This design was run with modified .lib files in place of the original ASAP7 PDK's. Gate delays, capacitances and power were changed (see the excerpt below), so these are not the results of the original ASAP7. The PDK's .lef, .gds and wire RC files are unchanged.

### config.mk
export PLATFORM = asap7
export DESIGN_NAME = pc_redirect_ctrl
export DESIGN_NICKNAME = d
export VERILOG_FILES = /design/src/rtl/pc_redirect_ctrl.sv
export SDC_FILE = /design/constraint.sdc
export NUM_CORES = 1
export LEC_CHECK = 0
export CAP_MARGIN = 10
export CORE_MARGIN = 2.5
export CORE_UTILIZATION = 58
export CORNER = WC
export CTS_CLUSTER_SIZE = 28
export DETAILED_ROUTE_END_ITERATION = 12
export DONT_BUFFER_PORTS = 1
export PLACE_DENSITY = 0.76
export SYNTH_ARGS = -nofsm -noshare
export SYNTH_HDL_FRONTEND = slang
export SYNTH_SLANG_ARGS = --single-unit
export WC_NLDM_LIB_FILES = /design/modified/asap7sc7p5t_AO_RVT_SS_nldm_211120.lib /design/modified/asap7sc7p5t_INVBUF_RVT_SS_nldm_220122.lib /design/modified/asap7sc7p5t_OA_RVT_SS_nldm_211120.lib /design/modified/asap7sc7p5t_SIMPLE_RVT_SS_nldm_211120.lib /design/modified/asap7sc7p5t_SEQ_RVT_SS_nldm_220123.lib
### constraint.sdc
# times in ps, capacitances in fF
create_clock -name clk -period 720 [get_ports clk]
set_clock_uncertainty 10 [all_clocks]
set_input_delay 108 -clock clk [delete_from_list [all_inputs] [get_ports clk]]
set_output_delay 108 -clock clk [all_outputs]
set_load 0.5 [all_outputs]
### src/rtl/pc_redirect_ctrl.sv
// pc_redirect_ctrl: priority redirect arbiter with registered PC select, flush pulse and squash window
//   clk, reset        : clock, synchronous active-high reset
//   req_valid         : per-source redirect request (index 0 oldest, highest priority)
//   req_target        : per-source target, source i at [i*PC_W +: PC_W]
//   stall             : freezes the squash countdown only
//   pc_sel_valid/flush: one-cycle pulse after an accepted redirect
//   pc_sel_idx/pc_next: registered winner index and target
//   squash_active     : masking window open
//   redirect_cnt      : saturating count of accepted redirects
module pc_redirect_ctrl #(
    parameter int NUM_SRC    = 7,
    parameter int PC_W       = 16,
    parameter int SQUASH_CYC = 3,
    parameter int CNT_W      = 16,
    parameter int IDX_W      = (NUM_SRC > 1) ? $clog2(NUM_SRC) : 1
) (
    input  logic                    clk,
    input  logic                    reset,
    input  logic [NUM_SRC-1:0]      req_valid,
    input  logic [NUM_SRC*PC_W-1:0] req_target,
    input  logic                    stall,
    output logic                    pc_sel_valid,
    output logic [IDX_W-1:0]        pc_sel_idx,
    output logic [PC_W-1:0]         pc_next,
    output logic                    flush,
    output logic                    squash_active,
    output logic [CNT_W-1:0]        redirect_cnt
);
    localparam int SQ_W = (SQUASH_CYC > 0) ? $clog2(SQUASH_CYC + 1) : 1;

    logic [SQ_W-1:0]  sq_cnt_q, sq_cnt_d;
    logic [IDX_W-1:0] lock_idx_q, lock_idx_d;
    logic             pc_sel_valid_q, pc_sel_valid_d;
    logic [IDX_W-1:0] pc_sel_idx_q, pc_sel_idx_d;
    logic [PC_W-1:0]  pc_next_q, pc_next_d;
    logic [CNT_W-1:0] redirect_cnt_q, redirect_cnt_d;
    logic             accept;
    logic [IDX_W-1:0] win_idx;
    logic [PC_W-1:0]  win_tgt;

    always_comb begin
        accept  = 1'b0;
        win_idx = '0;
        win_tgt = '0;
        // descending scan so the lowest eligible index is the final assignment
        for (int i = NUM_SRC - 1; i >= 0; i--) begin
            if (req_valid[i] && (sq_cnt_q == '0 || i < int'(lock_idx_q))) begin
                accept  = 1'b1;
                win_idx = IDX_W'(i);
                win_tgt = req_target[i*PC_W +: PC_W];
            end
        end
        pc_sel_valid_d = accept;
        pc_sel_idx_d   = accept ? win_idx : pc_sel_idx_q;
        pc_next_d      = accept ? win_tgt : pc_next_q;
        lock_idx_d     = accept ? win_idx : lock_idx_q;
        sq_cnt_d       = accept ? SQ_W'(SQUASH_CYC) :
                         (sq_cnt_q != '0 && !stall) ? sq_cnt_q - SQ_W'(1) : sq_cnt_q;
        redirect_cnt_d = (accept && !(&redirect_cnt_q)) ? redirect_cnt_q + CNT_W'(1) : redirect_cnt_q;
    end

    always_ff @(posedge clk) begin
        if (reset) begin
            sq_cnt_q       <= '0;
            lock_idx_q     <= '0;
            pc_sel_valid_q <= 1'b0;
            pc_sel_idx_q   <= '0;
            pc_next_q      <= '0;
            redirect_cnt_q <= '0;
        end else begin
            sq_cnt_q       <= sq_cnt_d;
            lock_idx_q     <= lock_idx_d;
            pc_sel_valid_q <= pc_sel_valid_d;
            pc_sel_idx_q   <= pc_sel_idx_d;
            pc_next_q      <= pc_next_d;
            redirect_cnt_q <= redirect_cnt_d;
        end
    end

    assign pc_sel_valid  = pc_sel_valid_q;
    assign flush         = pc_sel_valid_q;
    assign pc_sel_idx    = pc_sel_idx_q;
    assign pc_next       = pc_next_q;
    assign squash_active = (sq_cnt_q != '0);
    assign redirect_cnt  = redirect_cnt_q;
endmodule

### asap7_excerpts/config.mk
# Some lines of asap7/config.mk
# A value set with ?= is a default, which the design's own settings replace.
export DONT_USE_CELLS          = *x1p*_ASAP7* *xp*_ASAP7*
export DONT_USE_CELLS          += SDF* ICG*
export IO_PLACER_H             ?= M4
export IO_PLACER_V             ?= M5
export PLACE_DENSITY ?= 0.60
export MIN_ROUTING_LAYER       ?= M2
export MIN_CLK_ROUTING_LAYER   ?= M4
export MAX_ROUTING_LAYER       ?= M7
### asap7_excerpts/tech.lef
# Some lines of asap7/lef/asap7_tech_1x_201209.lef
LAYER M1
  TYPE ROUTING ;
  DIRECTION VERTICAL ;
  PITCH 0.036 ;
  WIDTH 0.018 ;
END M1
LAYER M2
  TYPE ROUTING ;
  DIRECTION HORIZONTAL ;
  WIDTH 0.018 ;
  PITCH 0.045 0.036 ;
END M2
LAYER M3
  TYPE ROUTING ;
  DIRECTION VERTICAL ;
  PITCH 0.036 ;
  WIDTH 0.018 ;
END M3
LAYER M4
  TYPE ROUTING ;
  DIRECTION HORIZONTAL ;
  PITCH 0.048 ;
  WIDTH 0.024 ;
END M4
LAYER M5
  TYPE ROUTING ;
  DIRECTION VERTICAL ;
  PITCH 0.048 ;
  WIDTH 0.024 ;
END M5
LAYER M6
  TYPE ROUTING ;
  DIRECTION HORIZONTAL ;
  PITCH 0.064 ;
  WIDTH 0.032 ;
END M6
LAYER M7
  TYPE ROUTING ;
  DIRECTION VERTICAL ;
  PITCH 0.064 ;
  WIDTH 0.032 ;
  TYPE ROUTING ;
  DIRECTION VERTICAL ;
END M7
# Some lines of asap7/lef/asap7sc7p5t_28_R_1x_220121a.lef
SITE asap7sc7p5t
  CLASS CORE ;
  SIZE 0.054 BY 0.270 ;
END asap7sc7p5t
### asap7_excerpts/setRC.tcl
# Some lines of asap7/setRC.tcl
# Resistance in kohm and capacitance in fF, per um of wire. Final timing uses extracted values instead.
set_layer_rc -layer M2 -resistance 4.62311E-02 -capacitance 1.84542E-01
set_layer_rc -layer M3 -resistance 3.63251E-02 -capacitance 1.53955E-01
set_layer_rc -layer M4 -resistance 2.03083E-02 -capacitance 1.89434E-01
set_layer_rc -layer M5 -resistance 1.93005E-02 -capacitance 1.71593E-01
set_layer_rc -layer M6 -resistance 1.18619E-02 -capacitance 1.76146E-01
set_layer_rc -layer M7 -resistance 1.25311E-02 -capacitance 1.47030E-01
set_wire_rc -signal -resistance 3.23151E-02 -capacitance 1.73323E-01
set_wire_rc -clock -resistance 5.13971E-02 -capacitance 1.44549E-01
### asap7_excerpts/modified/cells.lib
/* modified .lib (not the original values) */
/* An excerpt, not the whole library; the values are the modified ones that the flow read. It holds,
   for a selection of cell families, the type with the most total area after synthesis of run 1.
   Some cells of the worst setup path after layout of run 1 are included. Delay tables are given for
   some arcs of that path, cut to the rows and columns near its slews and loads. Where several
   tables fit an arc's edges, the slowest sets its delay; tables that set no delay on this path are
   left out. The other tables are samples, cut to their first index points. Units and nominal
   conditions, the same in each file, are given once. Everything else is left out. */
/* /design/modified/asap7sc7p5t_AO_RVT_SS_nldm_211120.lib (modified) */
library (asap7sc7p5t_AO_RVT_SS_nldm_211120) {
  delay_model : table_lookup;
  capacitive_load_unit (1,ff);
  leakage_power_unit : "1pW";
  time_unit : "1ps";
  voltage_unit : "1V";
  nom_voltage : 0.63;
  lu_table_template (delay_template_7x7_x1) {
    variable_1 : input_net_transition;
    variable_2 : total_output_net_capacitance;
  }
  power_lut_template (power_template_7x7_x1) {
    variable_1 : input_transition_time;
    variable_2 : total_output_net_capacitance;
  }
  cell (AO221x1_ASAP7_75t_R) {
    area : 0.1458;
    leakage_power () {
      value : 1443.96;
    }
    pin (Y) {
      direction : output;
      function : "(A1 * A2) + (B1 * B2) + (C)";
      max_capacitance : 46.08;
      internal_power () {
        related_pin : "C";
        when : "(!A1 * !A2 * !B1 * !B2)";
        rise_power (power_template_7x7_x1) {
          index_1 ("5, 10, 20");
          index_2 ("0.72, 1.44");
          values ( \
            "0.106121, 0.109782", \
            "0.104435, 0.108188", \
            "0.100539, 0.103691" \
          );
        }
      }
    }
    pin (A1) {
      direction : input;
      capacitance : 0.555187;
      rise_capacitance : 0.551585;
      fall_capacitance : 0.555187;
    }
    pin (A2) {
      direction : input;
      capacitance : 0.513928;
      rise_capacitance : 0.512774;
      fall_capacitance : 0.513928;
    }
    pin (B1) {
      direction : input;
      capacitance : 0.614243;
      rise_capacitance : 0.614102;
      fall_capacitance : 0.614243;
    }
    pin (B2) {
      direction : input;
      capacitance : 0.572847;
      rise_capacitance : 0.572847;
      fall_capacitance : 0.567652;
    }
    pin (C) {
      direction : input;
      capacitance : 0.568827;
      rise_capacitance : 0.563505;
      fall_capacitance : 0.568827;
    }
  }
  cell (AO22x2_ASAP7_75t_R) {
    area : 0.1458;
    pin (Y) {
      direction : output;
      function : "(A1 * A2) + (B1 * B2)";
      max_capacitance : 92.16;
      timing () {
        related_pin : "B1";
        timing_sense : positive_unate;
        timing_type : combinational;
        when : "(!A1 * A2 * B2)";
        cell_rise (delay_template_7x7_x1) {
          index_1 ("10, 20");
          index_2 ("5.76, 11.52, 23.04");
          values ( \
            "30.3611, 42.3286, 65.7096", \
            "31.9328, 43.9088, 67.2947" \
          );
        }
      }
    }
    pin (A1) {
      direction : input;
      capacitance : 0.597959;
      rise_capacitance : 0.597959;
      fall_capacitance : 0.596024;
    }
    pin (A2) {
      direction : input;
      capacitance : 0.656321;
      rise_capacitance : 0.651753;
      fall_capacitance : 0.656321;
    }
    pin (B1) {
      direction : input;
      capacitance : 0.640483;
      rise_capacitance : 0.640483;
      fall_capacitance : 0.632456;
    }
    pin (B2) {
      direction : input;
      capacitance : 0.690259;
      rise_capacitance : 0.690259;
      fall_capacitance : 0.689905;
    }
  }
}
/* /design/modified/asap7sc7p5t_INVBUF_RVT_SS_nldm_220122.lib (modified) */
library (asap7sc7p5t_INVBUF_RVT_SS_nldm_211120) {
  lu_table_template (delay_template_7x7_x1) {
    variable_1 : input_net_transition;
    variable_2 : total_output_net_capacitance;
  }
  cell (BUFx2_ASAP7_75t_R) {
    area : 0.0729;
    leakage_power () {
      value : 2319.66;
    }
    pin (Y) {
      direction : output;
      function : "A";
      max_capacitance : 92.16;
      timing () {
        related_pin : "A";
        timing_sense : positive_unate;
        timing_type : combinational;
        cell_rise (delay_template_7x7_x1) {
          index_1 ("5, 10, 20");
          index_2 ("1.44, 2.88");
          values ( \
            "15.6205, 19.0111", \
            "16.8347, 20.2404", \
            "19.1341, 22.5091" \
          );
        }
      }
    }
    pin (A) {
      direction : input;
      capacitance : 0.440655;
      rise_capacitance : 0.440655;
      fall_capacitance : 0.440546;
    }
  }
  cell (INVx1_ASAP7_75t_R) {
    area : 0.04374;
    leakage_power () {
      value : 650.585;
    }
    pin (Y) {
      direction : output;
      function : "!A";
      max_capacitance : 46.08;
      timing () {
        related_pin : "A";
        timing_sense : negative_unate;
        timing_type : combinational;
        cell_rise (delay_template_7x7_x1) {
          index_1 ("5, 10, 20");
          index_2 ("0.72, 1.44");
          values ( \
            "6.16034, 9.06645", \
            "7.25741, 10.1836", \
            "9.4302, 12.4179" \
          );
        }
      }
    }
    pin (A) {
      direction : input;
      capacitance : 0.515102;
      rise_capacitance : 0.515102;
      fall_capacitance : 0.51452;
    }
  }
}
/* /design/modified/asap7sc7p5t_OA_RVT_SS_nldm_211120.lib (modified) */
library (asap7sc7p5t_OA_RVT_SS_nldm_211120) {
  lu_table_template (delay_template_7x7_x1) {
    variable_1 : input_net_transition;
    variable_2 : total_output_net_capacitance;
  }
  power_lut_template (power_template_7x7_x1) {
    variable_1 : input_transition_time;
    variable_2 : total_output_net_capacitance;
  }
  cell (OA21x2_ASAP7_75t_R) {
    area : 0.10206;
    leakage_power () {
      value : 2021.5;
    }
    pin (Y) {
      direction : output;
      function : "(A1 * B) + (A2 * B)";
      max_capacitance : 92.16;
      timing () {
        related_pin : "A1";
        timing_sense : positive_unate;
        timing_type : combinational;
        cell_rise (delay_template_7x7_x1) {
          index_1 ("5, 10, 20");
          index_2 ("1.44, 2.88, 5.76");
          values ( \
            "16.6085, 19.7997, 25.3696", \
            "17.4506, 20.6462, 26.218", \
            "19.3494, 22.5298, 28.1057" \
          );
        }
      }
      internal_power () {
        related_pin : "B";
        when : "(!A1 * A2)";
        rise_power (power_template_7x7_x1) {
          index_1 ("5, 10");
          index_2 ("1.44, 2.88");
          values ( \
            "0.198222, 0.206929", \
            "0.195448, 0.203849" \
          );
        }
      }
    }
    pin (A1) {
      direction : input;
      capacitance : 0.615606;
      rise_capacitance : 0.609997;
      fall_capacitance : 0.615606;
    }
    pin (A2) {
      direction : input;
      capacitance : 0.651509;
      rise_capacitance : 0.651509;
      fall_capacitance : 0.650574;
    }
    pin (B) {
      direction : input;
      capacitance : 0.63793;
      rise_capacitance : 0.63793;
      fall_capacitance : 0.630656;
    }
  }
}
/* /design/modified/asap7sc7p5t_SIMPLE_RVT_SS_nldm_211120.lib (modified) */
library (asap7sc7p5t_SIMPLE_RVT_SS_nldm_211120) {
  lu_table_template (delay_template_7x7_x1) {
    variable_1 : input_net_transition;
    variable_2 : total_output_net_capacitance;
  }
  cell (AND2x2_ASAP7_75t_R) {
    area : 0.08748;
    leakage_power () {
      value : 1874.52;
    }
    pin (Y) {
      direction : output;
      function : "(A * B)";
      max_capacitance : 92.16;
    }
    pin (A) {
      direction : input;
      capacitance : 0.478821;
      rise_capacitance : 0.478821;
      fall_capacitance : 0.467755;
    }
    pin (B) {
      direction : input;
      capacitance : 0.524715;
      rise_capacitance : 0.52418;
      fall_capacitance : 0.524715;
    }
  }
  cell (AND3x2_ASAP7_75t_R) {
    area : 0.10206;
    pin (Y) {
      direction : output;
      function : "(A * B * C)";
      max_capacitance : 92.16;
      timing () {
        related_pin : "B";
        timing_sense : positive_unate;
        timing_type : combinational;
        cell_rise (delay_template_7x7_x1) {
          index_1 ("10, 20, 40");
          index_2 ("1.44, 2.88, 5.76");
          values ( \
            "26.3961, 30.5777, 37.5469", \
            "27.9142, 32.0968, 39.0621", \
            "31.0396, 35.1237, 42.0642" \
          );
        }
      }
    }
    pin (A) {
      direction : input;
      capacitance : 0.586433;
      rise_capacitance : 0.586249;
      fall_capacitance : 0.586433;
    }
    pin (B) {
      direction : input;
      capacitance : 0.545146;
      rise_capacitance : 0.545146;
      fall_capacitance : 0.53496;
    }
    pin (C) {
      direction : input;
      capacitance : 0.580178;
      rise_capacitance : 0.580178;
      fall_capacitance : 0.568849;
    }
  }
  cell (NAND2x1_ASAP7_75t_R) {
    area : 0.08748;
    leakage_power () {
      value : 836.318;
    }
    pin (Y) {
      direction : output;
      function : "(!A) + (!B)";
      max_capacitance : 46.08;
      timing () {
        related_pin : "A";
        timing_sense : negative_unate;
        timing_type : combinational;
        cell_rise (delay_template_7x7_x1) {
          index_1 ("5, 10");
          index_2 ("0.72, 1.44");
          values ( \
            "12.3789, 16.3041", \
            "13.7386, 17.6975" \
          );
        }
      }
    }
    pin (A) {
      direction : input;
      capacitance : 0.869405;
      rise_capacitance : 0.869405;
      fall_capacitance : 0.838875;
    }
    pin (B) {
      direction : input;
      capacitance : 0.868977;
      rise_capacitance : 0.868891;
      fall_capacitance : 0.868977;
    }
  }
  cell (NOR2x1_ASAP7_75t_R) {
    area : 0.08748;
    leakage_power () {
      value : 1163.18;
    }
    pin (Y) {
      direction : output;
      function : "(!A * !B)";
      max_capacitance : 46.08;
      timing () {
        related_pin : "A";
        timing_sense : negative_unate;
        timing_type : combinational;
        cell_rise (delay_template_7x7_x1) {
          index_1 ("40, 80");
          index_2 ("0.72, 1.44");
          values ( \
            "14.4922, 18.1405", \
            "17.4565, 22.0859" \
          );
        }
      }
    }
    pin (A) {
      direction : input;
      capacitance : 1.10004;
      rise_capacitance : 1.06832;
      fall_capacitance : 1.10004;
    }
    pin (B) {
      direction : input;
      capacitance : 1.11812;
      rise_capacitance : 1.11812;
      fall_capacitance : 1.1161;
    }
  }
  cell (OR2x2_ASAP7_75t_R) {
    area : 0.08748;
    leakage_power () {
      value : 2099.84;
    }
    pin (Y) {
      direction : output;
      function : "(A) + (B)";
      max_capacitance : 92.16;
    }
    pin (A) {
      direction : input;
      capacitance : 0.591292;
      rise_capacitance : 0.580804;
      fall_capacitance : 0.591292;
    }
    pin (B) {
      direction : input;
      capacitance : 0.608526;
      rise_capacitance : 0.608526;
      fall_capacitance : 0.607269;
    }
  }
  cell (OR5x1_ASAP7_75t_R) {
    area : 0.11664;
    pin (Y) {
      direction : output;
      function : "(A) + (B) + (C) + (D) + (E)";
      max_capacitance : 46.08;
      timing () {
        related_pin : "D";
        timing_sense : positive_unate;
        timing_type : combinational;
        cell_fall (delay_template_7x7_x1) {
          index_1 ("10, 20, 40");
          index_2 ("1.44, 2.88, 5.76, 11.52");
          values ( \
            "72.3141, 82.7104, 99.5314, 128.271", \
            "74.1271, 84.5333, 101.328, 130.101", \
            "77.1831, 87.5821, 104.388, 133.133" \
          );
        }
      }
    }
    pin (A) {
      direction : input;
      capacitance : 0.603822;
      rise_capacitance : 0.603822;
      fall_capacitance : 0.60122;
    }
    pin (B) {
      direction : input;
      capacitance : 0.543424;
      rise_capacitance : 0.535629;
      fall_capacitance : 0.543424;
    }
    pin (C) {
      direction : input;
      capacitance : 0.541493;
      rise_capacitance : 0.531345;
      fall_capacitance : 0.541493;
    }
    pin (D) {
      direction : input;
      capacitance : 0.543092;
      rise_capacitance : 0.53114;
      fall_capacitance : 0.543092;
    }
    pin (E) {
      direction : input;
      capacitance : 0.589587;
      rise_capacitance : 0.576399;
      fall_capacitance : 0.589587;
    }
  }
  cell (XNOR2x2_ASAP7_75t_R) {
    area : 0.16038;
    leakage_power () {
      value : 4493.55;
    }
    pin (Y) {
      direction : output;
      function : "(A * B) + (!A * !B)";
      max_capacitance : 92.16;
      timing () {
        related_pin : "A";
        timing_sense : positive_unate;
        timing_type : combinational;
        when : "B";
        cell_rise (delay_template_7x7_x1) {
          index_1 ("5, 10");
          index_2 ("1.44, 2.88, 5.76");
          values ( \
            "21.5914, 25.576, 32.4609", \
            "22.4874, 26.4735, 33.359" \
          );
        }
      }
    }
    pin (A) {
      direction : input;
      capacitance : 1.11872;
      rise_capacitance : 1.11771;
      fall_capacitance : 1.11872;
    }
    pin (B) {
      direction : input;
      capacitance : 1.0649;
      rise_capacitance : 1.0649;
      fall_capacitance : 0.959324;
    }
  }
}
/* /design/modified/asap7sc7p5t_SEQ_RVT_SS_nldm_220123.lib (modified) */
library (asap7sc7p5t_SEQ_RVT_SS_nldm_220123) {
  lu_table_template (delay_template_7x7) {
    variable_1 : input_net_transition;
    variable_2 : total_output_net_capacitance;
  }
  power_lut_template (passive_power_template_7x1) {
    variable_1 : input_transition_time;
  }
  cell (DFFHQNx1_ASAP7_75t_R) {
    area : 0.2916;
    leakage_power () {
      value : 4376.05;
    }
    pin (QN) {
      direction : output;
      function : "IQN";
      max_capacitance : 46.08;
      timing () {
        related_pin : "CLK";
        timing_sense : non_unate;
        timing_type : rising_edge;
        cell_fall (delay_template_7x7) {
          index_1 ("20, 40, 80");
          index_2 ("2.88, 5.76");
          values ( \
            "52.6682, 63.1472", \
            "56.425, 66.9059", \
            "62.2688, 72.7485" \
          );
        }
      }
    }
    pin (CLK) {
      direction : input;
      capacitance : 0.495768;
      rise_capacitance : 0.495689;
      fall_capacitance : 0.495768;
      internal_power () {
        when : "(!D * !QN)";
        fall_power (passive_power_template_7x1) {
          index_1 ("5, 10");
          values ( \
            "0.685979, 0.682782" \
          );
        }
      }
    }
    pin (D) {
      direction : input;
      capacitance : 0.582446;
      rise_capacitance : 0.582446;
      fall_capacitance : 0.575709;
    }
    ff (IQN,IQNN) {
      clocked_on : "CLK";
      next_state : "!D";
    }
  }
}
(results with the modified .lib)
* After elaboration in Yosys (flattened, before gate mapping)
Index checks and enable logic that the tools add are counted.
** Word-level totals
- Register bits :: 38
- Input bits :: 122
- Output and inout bits :: 38
- Word-level logic and storage cells :: 59
** Cells by class
- Add/subtract/negate cells :: 2
- Magnitude comparators :: 7
- Muxes and demuxes :: 23
- Reductions and logical operators :: 22
** Operator list (number)
- $mux W16 :: 7
- $mux W3 :: 7
- $add A16 B1 Y16 const B :: 1
- $reduce_and A16 Y1 :: 1
- $logic_and A1 B1 Y1 :: 9
- $lt A3 B3 Y1 const A :: 3
- $logic_or A1 B1 Y1 :: 7
- $mux W1 :: 7
- $lt A1 B3 Y1 const A :: 2
- $lt A2 B3 Y1 const A :: 2
- $mux W2 :: 2
- $reduce_bool A2 Y1 :: 2
- $logic_not A1 Y1 :: 2
- $logic_not A2 Y1 :: 1
- $sub A2 B1 Y2 const B :: 1

* Logic depth before layout (Yosys ltp)
Gate-level depths: netlist of run 1.
- Depth after elaboration :: 11
- Depth in mapped cells :: 9
- Gate-level depth less buffers :: 7

* Worst setup path after synthesis of run 1
Ideal clock, no wire load.
- Path kind :: input port to flip-flop
- Start point :: input req_valid[2]
- End point :: register pc_next_q[10] (netlist: pc_next[10])
- Setup time :: 15.4 ps
- Data arrival time :: 317.9 ps
- Required time :: 694.6 ps
- Slack :: 376.7 ps
- Cell stages on the path :: 8
- Path buffers :: 3
- Path through :: BUFx2 > AOI211x1 > OA211x2 > BUFx2 > AND2x2 > NOR3x1 > BUFx3 > AO32x1
** Between the ends
- Cells in the longest elaborated chain, start to end :: 4
- Elaborated cells between the ends (all ways) :: 7
- Those cells by class :: 6 x mux; 1 x reduce/logical
** Ends and longest elaborated chain
- start: declaration :: line 19 : input logic [NUM_SRC-1:0] req_valid,
- $logic_and A1 B1 Y1 (*) :: line 47 : if (req_valid[i] && (sq_cnt_q == '0 || i < int'(lock_idx_q))) begin
- $mux W16 / $mux W1 (equally long branches) (3 in series) :: line 47
- end signal: assignment :: line 75 : pc_next_q <= pc_next_d;
- end: declaration :: line 35 : logic [PC_W-1:0] pc_next_q, pc_next_d;
Every way passes the cells marked *; elsewhere a longest branch is shown, timed or not.
A chain may end at the register's enable or synchronous reset.

* Worst setup path in the final report of run 1
- Start point :: register redirect_cnt_q[3] (netlist: redirect_cnt[3])
- End point :: register redirect_cnt_q[11] (netlist: redirect_cnt[11])
** Between the ends
- Cells in the longest elaborated chain, start to end :: 3
- Elaborated cells between the ends (all ways) :: 4
- Those cells by class :: 1 x add/sub; 3 x reduce/logical
** Ends and longest elaborated chain
- start: declaration :: line 36 : logic [CNT_W-1:0] redirect_cnt_q, redirect_cnt_d;
- start signal: assignment :: line 76 : redirect_cnt_q <= redirect_cnt_d;
- parallel branches: the longest is 3 deep, another holds $add A16 B1 Y16
Parallel ways; which one is timed is not known.

* Use of the excerpt's cells after synthesis of run 1
** Cells by type
- DFFHQNx1 :: number 38, area 11.081 um2
- AO221x1 :: number 31, area 4.520 um2
- OA21x2 :: number 20, area 2.041 um2
- INVx1 :: number 42, area 1.837 um2
- OR2x2 :: number 21, area 1.837 um2
- BUFx2 :: number 25, area 1.822 um2
- NOR2x1 :: number 10, area 0.875 um2
- AND2x2 :: number 8, area 0.700 um2
- NAND2x1 :: number 4, area 0.350 um2
- XNOR2x2 :: number 2, area 0.321 um2
- AO22x2 :: number 1, area 0.146 um2
- OR5x1 :: number 1, area 0.117 um2
- AND3x2 :: number 1, area 0.102 um2
- types not in the excerpt (14) :: number 117, area 12.962 um2
- all cells :: number 321, area 38.710 um2

* Worst setup path after layout of run 1, arc by arc
With extracted wires. A load is pins plus wire; the timer also models wire resistance, so a delay can differ from the table's value at that load.
** Start of the path
- Path kind :: flip-flop to flip-flop
- Launch clock arrival :: 46.6 ps
** Arc by arc
- DFFHQNx1 :: pins CLK->QN, transitions rise->fall, input wire delay 0.0 ps, slew at the input 33.8 ps, output load 3.51 fF, arc delay 57.4 ps, output arrival 104.0 ps
- OR5x1 :: pins D->Y, transitions fall->fall, input wire delay 0.4 ps, slew at the input 34.4 ps, output load 5.51 fF, arc delay 101.8 ps, output arrival 206.2 ps
- OR3x1 :: pins B->Y, transitions fall->fall, input wire delay 0.4 ps, slew at the input 71.4 ps, output load 6.85 fF, arc delay 85.1 ps, output arrival 291.8 ps
- NOR2x1 :: pins A->Y, transitions fall->rise, input wire delay 0.6 ps, slew at the input 76.4 ps, output load 0.68 fF, arc delay 16.9 ps, output arrival 309.3 ps
- AO22x2 :: pins B1->Y, transitions rise->rise, input wire delay 0.0 ps, slew at the input 17.5 ps, output load 22.12 fF, arc delay 62.2 ps, output arrival 371.5 ps
- OR3x1 :: pins C->Y, transitions rise->rise, input wire delay 1.7 ps, slew at the input 111.7 ps, output load 1.66 fF, arc delay 47.9 ps, output arrival 421.2 ps
- AND3x2 :: pins B->Y, transitions rise->rise, input wire delay 0.1 ps, slew at the input 28.6 ps, output load 0.71 fF, arc delay 27.1 ps, output arrival 448.4 ps
** At the end point
- Data arrival time :: 448.4 ps
- Required time :: 746.1 ps
- Slack :: 297.7 ps

(results with the modified .lib)
==> results.md, run 1 <==
* Most common cell in the netlist: INVx1
* Mapped Area at 38.7 um^2
* Final Setup Violations at 0
* DRT Wirelength at 1.16 mm
* Core area at 63.4 um^2
* Crit-path max FO at 23
* Fin area at 38.7 um^2
* CTS resizes at 0
* Post-Syn Area per Cell at 0.121 um^2
* Chip Height at 13.2 um
* Worst-path clk slew at 36 ps
* Final setup margin at 298 ps
* Final net count at 421
* Min Tclk post-route at 422 ps
* Routed Antenna Nets at 0
* Finished Core Util at 60.9%
* Unrepaired setup endpoints after global routing: no
* Die area at 173 um^2
* Die X at 13.2 um
* Hpwl dp at 978 um
* Root Driver: BUFx2
* Worst Setup End Kind: flip-flop
* Syn Nets at 443
* Critical path launch point type: flip-flop
* Reg2reg path depth at 6
* Slew Limit Headroom at 41.5%
* # port buffers at 0
* Worst-skew pair later-pin latency at 47 ps
* Peak VDD IR at 0.00132 V
* Core Rows at 29
* Period utilization at 58.7%
* Register area share after synthesis at 28.6%
* Pre-Repair DR Iteration Count at 4
* Area of the multi-input gates at 23.4 um^2
* Post-Place Worst Slack at 300 ps
* Total of max-cap violations at 0
* Worst Hold Class: flip-flop to flip-flop
* Vias in the first global route at 2976
* Hold-fix buffers, CTS at 0
* DR vias/cell at 8.79
* Placed Area at 38.1 um^2
* Drt drc at 0
* Leading area contributor after synthesis: DFFHQNx1
* WP data arrival at 448 ps
* Power density over the cells at 6050 nW/um^2
* Routability cong. at 0.568
* First-pass GRT wire length at 1.66 mm
* Largest net degree at the start of global routing at 32
* H-tree depth at 2
* Gate Count Post-Synth at 321
* Top FF cell, synth: DFFHQNx1
* Wire per inst at 3.24 um
* Clock Path Buffers at 2
* Cell leakage power at 436 nW
* Postcts setup bufs at 0
* WS Path Type: flip-flop to flip-flop
* Hold Crit Depth at 1
* Ports at 160
* Number of diodes at 0
* Initial core utilization at 61.0%
* Async set-reset flop share out of synthesis at 0%
* Synth area leaders: DFFHQNx1 29%, AO221x1 12%, AO32x1 9.6%, OA21x2 5.3%, OAI21x1 5.1%
* F_max at 2370 MHz
* Final Hold Viols at 0
* CTS sink cnt at 38
* Register area at 11.1 um^2
* Slew Viols, Final at 0
* Tot GR Track Use at 7.60%
* CTS buffer count at 5
* Post-synth top area share at 28.6%
* Worst slew pin tran at 187 ps
* CP required at 746 ps
* Initial DRC Count at 119
* Layout fillers at 360
* Routed via count at 3138
* Total gr overflow at 0
* Cell types with the highest counts after synthesis: 42 x INVx1, 38 x DFFHQNx1, 32 x AO32x1, 31 x AO221x1, 25 x BUFx2
* Ys Warns at 1
* Synth cell types at 27
* Area delta synth->final at -0.151%
* Share of cells above drive strength 1 at 25.4%
* Total Neg Setup Slack at 0 ps
* CTS tree: built
* Synthesis-stage register bit count at 38
* Outcome: completed
* Hold slack final at 36.9 ps
[layer usage]
layer | vias to the layer above | GRT usage (%) | routed length [um]
M2 | 1538 | 11.4 | 310
M3 | 335 | 11.1 | 388
M1 | 1163 | - | -
M4 | 102 | 9.14 | 275
M7 | - | 0 | 0
M5 | 0 | 7.11 | 183
M6 | 0 | 0 | 0
[cells by family (layout without fill, tap and decap cells)]
| logic type | after synthesis | after routing | share of synthesized area [%] |
|---|---|---|---|
| buffers and inverters | 71 | 49 | 10.8 |
| AND/OR/NAND/NOR | 65 | 65 | 15.3 |
| XOR/XNOR | 2 | 2 | 0.829 |
| flip-flops | 38 | 38 | 28.6 |
| AO/OA/AOI/OAI | 145 | 145 | 44.4 |
[worst max-delay path, stage by stage, from the launching register on]
cell and delay [ps]:
DFFHQNx1 57, OR5x1 102, OR3x1 85, NOR2x1 17, AO22x2 62, OR3x1 48, AND3x2 27
[flip-flops by register name, summed over array words and instances (netlist names)]
name          flops
pc_next          16
redirect_cnt     16
pc_sel_idx        3
sq_cnt_q          2
flush             1
[cell type report]
type | instances | area share, %
multi-input cells | 212 | 60.7
flip-flops and latches | 38 | 28.7
inverters | 42 | 4.75
well taps | 58 | 4.38
clock buffers | 7 | 1.55
[where the power goes]
part / switching [mW] / internal [mW]
combinational: 0.0455 / 0.0510
clock: 0.0157 / 0.0163
sequential: 0.00557 / 0.0992
[layout by cell type, fill, tap and decap left out]
cell and instances:
AND3x1 1, AO221x1 31, BUFx5 2, NAND2x1 4
OR4x1 3, NOR3x1 2, AOI21x1 5, AND3x2 1
OAI21x1 17, BUFx2 5, AND2x2 8, AO31x2 1
NOR2x1 10, OA22x2 1, INVx1 42, AOI211x1 2
OA211x2 14, DFFHQNx1 38, OR3x1 14, XNOR2x2 2
OR2x2 21, AO21x1 21, OR5x1 1, AO22x2 1
OA21x2 20, AO32x1 32
[path summary, 6_finish.rpt]
check                    from                to  slack, ps
max           redirect_cnt[3]  redirect_cnt[11]        298
min          redirect_cnt[15]  redirect_cnt[15]         37
max reg2reg   redirect_cnt[3]  redirect_cnt[11]        298
min reg2reg  redirect_cnt[15]  redirect_cnt[15]         37
[metrics by stage]
step	total power, mW	instances
3_3_place_gp	0.205	350
3_5_place_dp	0.205	350
5_1_grt	0.241	357
2_1_floorplan	0.207	321
6_report	0.234	357
4_1_cts	0.235	357
No activity file was read; power rests on OpenSTA's default activity.
==> run 2: changes to the inputs <==
CORE_UTILIZATION = 57   (was 58)
PLACE_DENSITY = 0.78   (was 0.76)
clock period = 380 ps   (was 720 ps; I/O delays follow)
(results with the modified .lib)
==> results.md, run 2 (synthesized netlist as in run 1, its figures left out) <==
* M4 track demand over resource at 9.25% (was 9.14%)
* Drt drc at 0 (unchanged)
* Most frequent cells in the layout: 42 x INVx1, 38 x DFFHQNx1, 32 x AO32x1 (unchanged)
* Total gr overflow at 0 (unchanged)
* Wire per inst at 3.21 um (was 3.24 um)
* WP data arrival at 371 ps (was 448 ps)
* Worst slew pin tran at 183 ps (was 187 ps)
* Gr busiest metal: M2 (unchanged)
* Chip Height at 13.2 um (about the same)
* WS Path Type: flip-flop to flip-flop (unchanged)
* DR vias/cell at 8.49 (was 8.79)
* Routed via count at 3107 (was 3138)
* Clock Path Buffers at 2 (unchanged)
* Number of diodes at 0 (unchanged)
* Slew Limit Headroom at 42.8% (was 41.5%)
* Vias in the first global route at 2987 (was 2976)
* Final net count at 429 (was 421)
* Initial DRC Count at 130 (was 119)
* Worst-path clk slew at 39 ps (was 36 ps)
* # port buffers at 0 (unchanged)
* F_max at 2900 MHz (was 2370 MHz)
* WP buf/inv at 0 (unchanged)
* Power density over the cells at 11300 nW/um^2 (was 6050 nW/um^2)
* Share of cells above drive strength 1 at 27.6% (was 25.4%)
* Core Rows at 29 (unchanged)
* Top delay family on crit path: simple AND/OR/NAND/NOR gates (unchanged)
* Pre-Repair DR Iteration Count at 4 (unchanged)
* Unrepaired setup endpoints after global routing: no (unchanged)
* Final Hold Viols at 0 (unchanged)
* Critical path launch point type: flip-flop (unchanged)
* M3 GRT Util at 11.4% (was 11.1%)
* Routed Antenna Nets at 0 (unchanged)
* Tot GR Track Use at 7.71% (was 7.60%)
* Crit-path max FO at 16 (was 23)
* CP required at 406 ps (was 746 ps)
* Max incr delay on CP at 73 ps (was 102 ps)
* Slew Viols, Final at 0 (unchanged)
* Ports at 160 (unchanged)
* Total Neg Setup Slack at 0 ps (unchanged)
* Peak VDD IR at 0.00293 V (was 0.00132 V)
* Worst Setup End Kind: flip-flop (unchanged)
* DRT Wirelength at 1.18 mm (was 1.16 mm)
* Outcome: completed (unchanged)
* Hpwl dp at 1.01 mm (was 978 um)
* Largest net degree at the start of global routing at 32 (unchanged)
* Core area at 63.8 um^2 (was 63.4 um^2)
* Area delta synth->final at 1.81% (was -0.151%)
* CTS buffer count at 5 (unchanged)
* CTS tree: built (unchanged)
* CP max stage cell: DFFHQNx1 (was OR5x1)
* Finished Core Util at 61.7% (was 60.9%)
* Die area at 175 um^2 (was 173 um^2)
* Routability cong. at 0.573 (was 0.568)
* First-pass GRT wire length at 1.68 mm (was 1.66 mm)
* Commonest non-fill, non-tap cell in the layout: INVx1 (unchanged)
* Worst-skew pair later-pin latency at 50 ps (was 47 ps)
* Initial core utilization at 60.6% (was 61.0%)
* Cell chain of the critical path: OR3x1, AO21x1, AND3x1, AND2x2, NOR3x1, AO32x1 (was OR5x1, OR3x1, NOR2x1, AO22x2, OR3x1, AND3x2)
* Root Driver: BUFx2 (unchanged)
* Cell leakage power at 457 nW (was 436 nW)
* Grt M2 use at 12.0% (was 11.4%)
* Worst Hold Class: input port to flip-flop (was flip-flop to flip-flop)
* CTS sink cnt at 38 (unchanged)
* Min Tclk post-route at 345 ps (was 422 ps)
* H-tree depth at 2 (unchanged)
* Total of max-cap violations at 0 (unchanged)
* Die X at 13.2 um (about the same)
* Final Setup Violations at 0 (unchanged)
* Period utilization at 90.7% (was 58.7%)
## run 2: cell count changes in the layout (fill, tap and decap cells not counted), sizes merged
cell	change
BUF	+7
INV	+2
## run 2: what timing repair did
item	CTS	global route
gates resized for setup	0	0
setup buffers	0	0
hold endpoints to repair	6	0
hold buffers	1	0
## run 2: power breakdown
| group | leakage [nW] | switching (mW) | internal (mW) |
|---|---|---|---|
| clock | 10.0 | 0.0318 | 0.0250 |
| combinational | 303 | 0.0879 | 0.103 |
| sequential | 143 | 0.0106 | 0.188 |
| total | 457 | 0.130 | 0.316 |
## run 2: path summary, 6_finish.rpt
check / slack [ps] / endpoint / cells past startpoint / from
setup / recovery: 35 / pc_next[1] / 6 / pc_sel_idx[2]
hold / removal: 9 / pc_sel_idx[2] / 2 / reset
hold reg to reg: 38 / redirect_cnt[15] / 1 / redirect_cnt[15]
setup reg to reg: 35 / pc_next[1] / 6 / pc_sel_idx[2]
## run 2: cell type report
type,instances,area (um^2)
clock inverters,2,0.131
repair buffers,8,0.744
flip-flops and latches,38,11.1
multi-input cells,212,23.4
well taps,58,1.69
fillers,359,24.4
clock buffers,6,0.481
inverters,42,1.84
## run 2: routing by layer
layer / vias to the layer above / wire length (um)
M1: 1180 / -
M2: 1537 / 329
M3: 281 / 406
M4: 109 / 272
M5: 0 / 167
M6: 0 / 0
M7: - / 0
## run 2: stage by stage
step                std cells  power [mW]  area [um^2]  worst slack, ps  hold WS [ps]
floorplan                 321       0.392         38.7             38.7          36.6
global placement          357       0.394         38.7             48.8          37.5
detailed placement        357       0.396         38.7             41.2          38.7
CTS                       366       0.448         39.4             37.9          8.49
global route              366       0.460         39.4             22.3          6.00
finish                    366       0.446         39.4             35.2          9.10
